`src/rtl/socket_rr_arbiter.sv`:
```
// Round-robin arbiter that shares one downstream write socket between NUM_REQ
// upstream read sockets. Grants are capped at BURST_LEN words and released early
// when the owner runs empty.
module socket_rr_arbiter #(
  parameter int NUM_REQ    = 4,
  parameter int DATA_WIDTH = 8,
  parameter int BURST_LEN  = 4
) (
  input  logic                          i_clk,
  input  logic                          i_rst,
  input  logic [NUM_REQ*DATA_WIDTH-1:0] i_data,
  input  logic [NUM_REQ-1:0]            i_dv,
  output logic [NUM_REQ-1:0]            o_rd_en,
  input  logic                          i_full,
  output logic [DATA_WIDTH-1:0]         o_data,
  output logic                          o_dv,
  output logic [NUM_REQ-1:0]            o_grant,
  output logic                          o_busy
);

  localparam int IDX_W  = $clog2(NUM_REQ);
  localparam int BEAT_W = (BURST_LEN > 1) ? $clog2(BURST_LEN) : 1;
  localparam logic [IDX_W-1:0]  LAST_INIT = IDX_W'(NUM_REQ - 1);
  localparam logic [BEAT_W-1:0] BEAT_MAX  = BEAT_W'(BURST_LEN - 1);
  localparam logic [IDX_W:0]    NUM_REQ_W = (IDX_W + 1)'(NUM_REQ);

  typedef enum logic {IDLE, GRANT} state_e;

  state_e                  state_q;
  logic [NUM_REQ-1:0]      grant_q;
  logic [IDX_W-1:0]        owner_q;
  logic [IDX_W-1:0]        last_q;
  logic [BEAT_W-1:0]       beat_q;
  logic [DATA_WIDTH-1:0]   data_q;
  logic                    dv_q;

  logic                    found_d;
  logic [IDX_W-1:0]        pick_d;
  logic [IDX_W:0]          cand;
  logic                    owner_dv;
  logic                    xfer;
  logic [DATA_WIDTH-1:0]   owner_word;

  // Search starts just after the previous owner so it is considered last.
  // NOTE: every variable gets a default before the loop so no latch is inferred.
  always_comb begin
    found_d = 1'b0;
    pick_d  = '0;
    cand    = '0;
    for (int i = 1; i <= NUM_REQ; i++) begin
      cand = {1'b0, last_q} + (IDX_W + 1)'(i);
      if (cand >= NUM_REQ_W) cand = cand - NUM_REQ_W;
      if (!found_d && i_dv[cand[IDX_W-1:0]]) begin
        found_d = 1'b1;
        pick_d  = cand[IDX_W-1:0];
      end
    end
  end

  assign owner_dv   = i_dv[owner_q];
  assign xfer       = (state_q == GRANT) && owner_dv && !i_full;
  assign owner_word = i_data[int'(owner_q)*DATA_WIDTH +: DATA_WIDTH];

  // Pop strobe is combinational so the requester pops on the same edge that
  // registers its word; grant_q masks it to the single owner.
  assign o_rd_en = (state_q == GRANT && !i_full) ? (grant_q & i_dv) : '0;

  // NOTE: sequential state uses non-blocking assignments only, so every
  // register here sees the pre-edge value of every other register.
  always_ff @(posedge i_clk or negedge i_rst) begin
    if (!i_rst) begin
      state_q <= IDLE;
      grant_q <= '0;
      owner_q <= '0;
      last_q  <= LAST_INIT;
      beat_q  <= '0;
      data_q  <= '0;
      dv_q    <= 1'b0;
    end else begin
      dv_q <= xfer;
      if (xfer) data_q <= owner_word;

      case (state_q)
        IDLE: begin
          if (found_d) begin
            state_q <= GRANT;
            grant_q <= {{(NUM_REQ-1){1'b0}}, 1'b1} << pick_d;
            owner_q <= pick_d;
            beat_q  <= '0;
          end
        end
        GRANT: begin
          // An empty owner releases even while stalled by i_full.
          if (!owner_dv || (xfer && beat_q == BEAT_MAX)) begin
            state_q <= IDLE;
            last_q  <= owner_q;
            grant_q <= '0;
            beat_q  <= '0;
          end else if (xfer) begin
            beat_q <= beat_q + 1'b1;
          end
        end
      endcase
    end
  end

  assign o_data  = data_q;
  assign o_dv    = dv_q;
  assign o_grant = grant_q;
  assign o_busy  = (state_q == GRANT);

endmodule

```
`config.mk`:
```
export PLATFORM = ihp-sg13g2
export DESIGN_NAME = socket_rr_arbiter
export DESIGN_NICKNAME = d
export VERILOG_FILES = /design/src/rtl/socket_rr_arbiter.sv
export SDC_FILE = /design/constraint.sdc
export NUM_CORES = 1
export LEC_CHECK = 0
export BUFFER_PORTS_ARGS = -buffer_cell sg13g2_buf_2
export CAP_MARGIN = 5
export CORE_MARGIN = 22
export CORE_UTILIZATION = 52
export CTS_CLUSTER_SIZE = 8
export DETAILED_ROUTE_END_ITERATION = 7
export GPL_TIMING_DRIVEN = 0
export PLACE_DENSITY = 0.87
export SETUP_SLACK_MARGIN = 0.1
export SYNTH_ARGS = -nofsm -noshare
export SYNTH_HDL_FRONTEND = slang
export SYNTH_SLANG_ARGS = --single-unit
```
`constraint.sdc`:
```
create_clock -name i_clk -period 1.6 [get_ports i_clk]
set_input_delay 0.32 -clock i_clk [delete_from_list [all_inputs] [get_ports i_clk]]
set_output_delay 0.32 -clock i_clk [all_outputs]
set_load 0.1 [all_outputs]
```
After elaboration in Yosys (flattened, before gate mapping). Cells that the tools add are included.

Add/subtract/negate cells: 9. $lt $le $gt $ge: 9. Equal/unequal tests: 4. Shift operators: 2. Muxes and demuxes: 33. Bitwise logic cells: 2. Reductions and logical operators: 17.

Operator list (number): $shiftx A32 B6 Y8 (1); $mux W2 (11); $lt A2 B3 Y1 const B (5); $ge A3 B3 Y1 const B (4); $mux W4 (3); $mux W1 (11); $bmux W1 S2 (5); $pmux W4 S2 (1); $reduce_and A2 Y1 (4); $sub A2 B1 Y2 const B (4); $logic_and A1 B1 Y1 (7); $add A2 B2 Y3 const B (2); $logic_not A1 Y1 (5); $and A4 B4 Y4 (1); $pmux W2 S2 (1); $shl A1 B2 Y4 const A (1); $add A2 B1 Y3 const B (1); $add A2 B3 Y3 const B (1); $ne A3 B1 Y1 const B (1); $add A2 B1 Y2 const B (1); $eq A2 B2 Y1 const B (1); $ne A2 B1 Y1 const B (1); $ne A2 B2 Y1 const B (1); $pmux W1 S2 (1); 2 further kinds (2).

Register bits: 20. Bits of input ports: 39. Output and inout port bits: 18. Word-level logic and storage cells: 83.

Longest topological paths before layout. Gate-level depths: netlist (run 1).

Depth in word-level cells: 18. Mapped depth: 5. Gate-level depth less buffers: 4.

Worst setup path after synthesis (run 1). No wires, ideal clock.

Path kind: register to output. From: register state_q (netlist: o_busy). To: output port o_rd_en[0]. Arrival time: 1.227 ns. Setup slack: 0.053 ns. Stages on the path, launching flop included: 4. Path buffers: 0. Path through: dfrbpq_1 inv_1 nor2_1 and3_1.

Word-level cells in the longest chain between the ends: 2.

Ends and longest elaborated chain: from (decl) (RTL line 29) `state_e state_q;`; from (signal assigned) (RTL line 72) `state_q <= IDLE;`; from (signal assigned) (RTL line 86) `state_q <= GRANT;`; from (signal assigned) (RTL line 95) `state_q <= IDLE;`; $logic_and A1 B1 Y1 (RTL line 66) `assign o_rd_en = (state_q == GRANT && !i_full) ? (grant_q & i_dv) : '0;`; $mux W4 (RTL line 66); to (decl) (RTL line 13) `output logic [NUM_REQ-1:0] o_rd_en,`.

No other way between the ends.

Worst setup path after layout (run 1).
From: register state_q (netlist: o_busy). To: output port o_rd_en[2].

The elaborated chain is that of the path after synthesis.

==> flow_summary_export.csv, run 1 <==
group,metric,value,unit
yosys,synth_compound_area_share,8.73,%
worst_setup_path,crit_required,1.28,ns
final_layout,num-nets-final,207,
sta,rsz0062_at_grt,"no",
cts,tritoncts,"done",
sta,min_period_over_period,84.9,%
placed_design,place.gp.congestion,0.579,
worst_setup_path,crit_chain,"inv_1, nor2_2, and3_1, buf_2",
route,drtAntennaViolNets,0,
final_layout,fillers,182,
yosys,synth_cell_types,23,
cts,root_buffer,"buf_2",
route,wire_per_inst,31.7,microns
pwr,power_leakage,0.0874,uW
worst_setup_path,crit_path_top_delay_cell,"dfrbpq_1",
sta,final-hold-violation-count,0,
global_route,antenna_found_initial,0,
global_route,track_usage,6.61,%
sta,timing.setup.tns,0,ns
yosys,synth_comb_area_leader,"multiplexers",
sta,worstMarginPinSlew,0.344,ns
global_route,first_global_vias,1051,
worst_setup_path,cp.arrival,1.04,ns
worst_setup_path,critPathMaxStageDelay,0.24,ns
sta,fin_crit,1.36,ns
worst_hold_path,min_path_type,"register to register",
final_layout,final_common_cell,"buf_2",
sta,fmax,736,MHz
die,fp-row-count,16,
yosys,synthSimpleGateAreaFrac,15.3,%
yosys,synthMuxAreaShare,23.7,%
die,die_h,107,microns
placed_design,dp.final_hpwl,4380,microns
die,start_util,54.5,%
route,first_iter_violations,89,
worst_setup_path,worstSetupPathType,"register to output pin",
die,die_width,107,microns
cts,cts_made_buffers,5,
yosys,synth.cell_area,2060,sq um
placed_design,pre_cts_slack,0.222,ns
pwr,ir_drop,4.87,mV
route,drt_wl_total,5260,microns
yosys,syn_inst,98,
route,num_vias,1040,
route,dr.pass1.iters,7,
global_route,grt_max_degree,9,
yosys,seq_area_frac_synth,47.6,%
run,drv_cap,0,
pwr,pwr_density_cell,1030,nW/um^2
yosys,synth_xor_area_share,0,%
final_layout,area_delta_synth_final,29.5,%
sta,drv_fanout,0,
cts,cts_max_path_buffers,2,
sta,relSlewSlack,86.3,%
final_layout,drive_gt1_share,40.4,%
yosys,synth.yosys.warnings,1,
final_layout,mostFrequentLayoutCells,"63 x buf_2, 20 x dfrbpq_1, 12 x o21ai_1",
final_layout,antenna_cells,0,
sta,setup_slack,0.241,ns
die,fp.dieArea,11400,sq um
worst_setup_path,start_kind,"register",
sta,setup-violations-final,0,
yosys,syn_nets,137,
cts,htreeDepth,2,
global_route,grt_pass1_wl,7740,microns
worst_setup_path,critPathMaxFanout,6,
cts,clk_latency,0.19,ns
die,num_io_pins,57,
worst_setup_path,cp_top_family,"buffers and inverters",
sta,drv_slew,0,
global_route,globalRouteOverflowTotal,0,
route,via_per_inst,6.27,
yosys,synth_seq_cells,20,
cts,hold_buffers,0,
worst_setup_path,cp-end-kind,"output pin",
sta,fin_worst_skew,0.0116,ns
sta,whs,0.318,ns
placed_design,port-buffer-count,56,
status,status,"completed",
route,drcViolationCount,0,
worst_setup_path,cp.buffers_inverters,2,
cts,clk_pin_slew,0.06,ns
cts,cts_sinks,20,
yosys,syn_avg_cell_area,21.0,sq um
die,nWellTaps,0,
die,core-area,3770,sq um
[power by group]
part           switching [uW]  total (uW)  internal (uW)
clock network             108         170           62.4
registers                98.4        1090            993
logic                     949        1480            533
total                    1160        2740           1590
[per-stage QoR]
stage	cells	total power (uW)	cell area, sq um	util (%)
6_report	166	2740	2670	70.6
5_1_grt	166	2860	2670	70.6
4_1_cts	166	2750	2660	70.5
3_5_place_dp	161	2590	2620	69.3
3_3_place_gp	154	2520	2570	68.0
2_1_floorplan	98	2270	2060	-
[state kept, by name (all words and copies together), names as in the netlist]
register,flops
owner_q,2
last_q,2
o_busy,1
beat_q,2
o_dv,1
o_grant,4
o_data,8
[cell families after synthesis]
kind of cell           after synthesis
DFF                                 20
buffers and inverters                9
muxes                               17
AOI/OAI and AO/OA                   18
and+or+nand+nor                     34
[synthesized netlist by cell type (all sizes together)]
cell,instances,area [sq um]
nor2,4,29.0
inv,4,21.8
mux2,8,145
buf,5,72.6
nand2b,3,27.2
and3,5,63.5
nor4,1,10.9
o21ai,12,109
nor2b,1,9.07
a21o,3,38.1
nand4,1,10.9
nand2,8,61.7
nand3,7,63.5
and2,1,9.07
dfrbpq,20,980
mux4,9,343
nand3b,1,12.7
a221oi,1,14.5
a21oi,2,18.1
or2,2,18.1
[timing repair]
action	4_1_cts	5_1_grt
endpoints found under the setup margin	0	4
setup buffers	0	0
gates resized for setup	0	1
[cell type report]
class / instances / area, sq um / area share [%]
inverters: 4 / 21.8 / 0.817
multi-input cells: 69 / 987 / 37.0
repair buffers: 63 / 559 / 21.0
clock buffers: 5 / 45.4 / 1.70
plain buffers: 5 / 72.6 / 2.72
flip-flops and latches: 20 / 980 / 36.8
[per-layer routing]
layer   up-vias  global-route usage, %  routed length (microns)
Metal2      471                   19.4                     3110
Metal1      523                      -                        -
Metal3       46                   8.45                     1840
Metal5        -                      0                        0
Metal4        0                  0.133                      309
[worst reg2reg max path, stage by stage, from the launching register on]
cell and delay (ns):
dfrbpq_1 0.22, mux4_1 0.31, nand2_2 0.07, buf_8 0.08, buf_1 0.19, mux2_1 0.21
[final timing paths]
check | slack (ns) | start | cells after the start | end
setup / recovery | 0.24 | o_busy | 4 | o_rd_en[2]
hold / removal | 0.32 | o_grant[2] | 2 | o_grant[2]
setup reg to reg | 0.40 | owner_q[1] | 5 | o_data[3]
hold reg to reg | 0.32 | o_grant[2] | 2 | o_grant[2]
max in group asynchronous | 0.79 | i_rst | 3 | beat_q[1]
min in group asynchronous | 0.48 | i_rst | 2 | o_grant[1]
(Power assumes the default switching activity.)
==> inputs of run 2 (changes only) <==
- ABC_AREA: unset -> 1
- CORE_UTILIZATION: 52 -> 46
- PLACE_DENSITY: 0.87 -> 0.77
- clock period: 1.6 -> 1.2 ns (I/O delays scaled with it)
==> run 2 against run 1 <==
Against the previous run: power increased by 67%; via count up 47%; critical path depth is 6 higher; final cell count rose by 66%; setup slack got worse by 0.15 ns; register-to-register slack got worse by 0.31 ns; cell area rose by 33%; clock skew decreased by 0.0024 ns; non-clock buffer count grew 24; die area up 22%; clock-buffer cell count grew 3; largest power group unchanged.
==> flow_summary_export.csv, run 2 <==
group,metric,value,unit
pwr,power_leakage,0.137,uW
worst_setup_path,cp-end-kind,"register",
die,num_io_pins,57,
sta,drv_slew,0,
global_route,grt_max_degree,9,
worst_setup_path,worstReg2RegStart,"last_q[0]",
worst_setup_path,r2r_slack,0.09,ns
pwr,combPwrFrac,60.7,%
final_layout,drive_gt1_share,43.6,%
route,via_per_inst,5.56,
die,start_util,47.6,%
global_route,globalRouteOverflowTotal,0,
cts,clk_pin_slew,0.05,ns
die,die_width,118,microns
route,dr.pass1.iters,4,
yosys,synth_flop_cell,"dfrbpq_1",
sta,fin_worst_skew,0.00921,ns
worst_setup_path,start_kind,"register",
yosys,synth_cell_types,23,
worst_setup_path,crit_end,"o_grant[0]",
yosys,yosysTopAreaCellShare,39.0,%
worst_setup_path,reg2reg_to,"o_grant[0]",
route,first_iter_violations,84,
sta,worstMarginPinSlew,0.242,ns
global_route,first_global_vias,1397,
sta,setup-violations-final,0,
worst_setup_path,cp.arrival,1.18,ns
pwr,switching_power,2050,uW
cts,hold_buffers,0,
pwr,p_int,2540,uW
worst_hold_path,min_path_type,"input pin to async pin",
sta,final-hold-violation-count,0,
yosys,synth.area.top_cells,"dfrbpq_1 39%, o21ai_1 11%, nand2_1 6.9%, mux2_1 5.8%, a21oi_1 5.4%",
final_layout,design_area,3540,sq um
placed_design,dpl_cell_area,3100,sq um
cts,root_buffer,"buf_4",
worst_setup_path,r2r_cells,10,
global_route,antenna_found_initial,0,
route,wire_per_inst,23.6,microns
pwr,power,4590,uW
worst_setup_path,critPathMaxFanout,8,
cts,cts_sinks,20,
global_route,grt_pass1_wl,9330,microns
yosys,synth_most_common_cell,"o21ai_1",
placed_design,port-buffer-count,56,
pwr,pwr_density_cell,1300,nW/um^2
cts,cts_max_path_buffers,2,
worst_setup_path,crit_required,1.28,ns
status,status,"completed",
final_layout,finalNonFillerCells,275,
sta,fin_crit,1.11,ns
route,num_vias,1529,
die,core-area,5270,sq um
yosys,syn_avg_cell_area,13.9,sq um
worst_setup_path,crit_start,"last_q[0]",
cts,htreeDepth,2,
sta,relSlewSlack,90.3,%
run,drv_cap,0,
yosys,synth_seq_cells,20,
final_layout,antenna_cells,0,
yosys,synth.yosys.warnings,1,
pwr,switching_share,44.7,%
yosys,synth.cell_area,2510,sq um
final_layout,final_common_cell,"buf_2",
die,die_h,118,microns
die,fp-row-count,19,
cts,cts_made_buffers,5,
yosys,synth_top_cell_by_area,"dfrbpq_1",
placed_design,placedCellCount,247,
route,drcViolationCount,0,
placed_design,place.gp.congestion,0.522,
sta,rsz0062_at_grt,"yes",
final_layout,num-nets-final,313,
sta,fmax,905,MHz
yosys,seq_area_frac_synth,39.0,%
cts,clk_latency,0.19,ns
final_layout,mostFrequentLayoutCells,"57 x buf_2, 31 x o21ai_1, 27 x buf_1",
cts,tritoncts,"done",
route,drtAntennaViolNets,0,
die,nWellTaps,0,
final_layout,largest_register_ffs,8,
sta,min_period_over_period,92.1,%
pwr,power_frac_seq,31.8,%
yosys,syn_inst,181,
yosys,synth_commonest_cells,"31 x o21ai_1, 24 x nand2_1, 20 x dfrbpq_1",
die,fp.dieArea,13900,sq um
placed_design,dp.final_hpwl,4880,microns
pwr,p_clk_share,7.4,%
pwr,ir_drop,18.6,mV
global_route,track_usage,6.18,%
route,drt_wl_total,6490,microns
worst_setup_path,worstSetupPathType,"register to register",
sta,drv_fanout,0,
yosys,syn_nets,220,
final_layout,area_delta_synth_final,40.9,%
[run 2: cell count changes after synthesis, moves of 3 or more]
cell,before,now
a21o_1,3,0
a21oi_1,2,15
inv_1,4,17
inv_2,0,5
mux4_1,9,0
nand2_1,7,24
nand2_2,1,11
nor2_1,4,13
nor2_2,0,11
o21ai_1,12,31
[run 2: final cells by class]
class / count / area (sq um)
Multi-Input combinational cell: 132 / 1320
Timing Repair Buffer: 86 / 876
Sequential cell: 20 / 987
Clock buffer: 8 / 94.3
Buffer: 6 / 99.8
Inverter: 23 / 167
Fill cell: 269 / 1730
[run 2: power by group through the flow]
stage / Clock (uW) / Sequential, uW / Combinational [uW]
2_1_floorplan: 0 / 2120 / 1200
3_3_place_gp: 0 / 1470 / 2290
3_5_place_dp: 0 / 1480 / 2360
4_1_cts: 345 / 1460 / 2500
5_1_grt: 370 / 1490 / 2990
6_report: 341 / 1460 / 2790
[run 2: worst min-delay path by stage]
| stage | start | end |
|---|---|---|
| finish | i_rst | o_data[4] |
| global route | i_rst | o_dv |
| CTS | i_rst | o_data[4] |
| detailed placement | beat_q[1] | beat_q[1] |
| global placement | beat_q[1] | beat_q[1] |
| floorplan | beat_q[1] | beat_q[1] |
[run 2: cells by family (layout without fill, tap and decap cells)]
group                  count (synthesis)  count (layout)  share of synthesized area [%]
AO/OA/AOI/OAI                         48              48                           17.8
XOR/XNOR                               2               2                           1.16
AND/OR/NAND/NOR                       74              74                           26.5
multiplexers                           8               8                           5.78
flip-flops                            20              20                           39.0
buffers and inverters                 29             123                           9.82
[run 2: routing by layer]
metal	wire length [microns]	part of all wire (%)	global-route usage, %
Metal5	0	0	0
Metal4	325	5.0	0
Metal3	2450	38	8.67
Metal2	3710	57	17.2
[run 2: what timing repair did]
item,in CTS,in global routing
setup endpoints to repair,21,20
hold endpoints to repair,0,0
setup buffers,5,15
gates resized for setup,19,17
pin swaps,3,13
[run 2: critical path: stages (launching register included)]
cell and delay [ns]:
dfrbpq_2 0.20, buf_16 0.09, xor2_1 0.11, nor2_1 0.13, inv_1 0.06, o21ai_1 0.05, nand3_1 0.10, buf_4 0.10
nor2_2 0.06, nand2_1 0.06, nand2_1 0.04
[run 2: metrics by stage]
stage / util (%) / hold WS [ns] / TNS, ns / worst slack (ns)
floorplan: - / 0.262 / 0 / 0.114
global placement: 57.4 / 0.272 / 0 / 0.0671
detailed placement: 58.8 / 0.284 / -2.07 / -0.203
CTS: 62.9 / 0.243 / 0 / 0.105
global route: 67.1 / 0.234 / 0 / 0.0200
finish: 67.1 / 0.241 / 0 / 0.0944
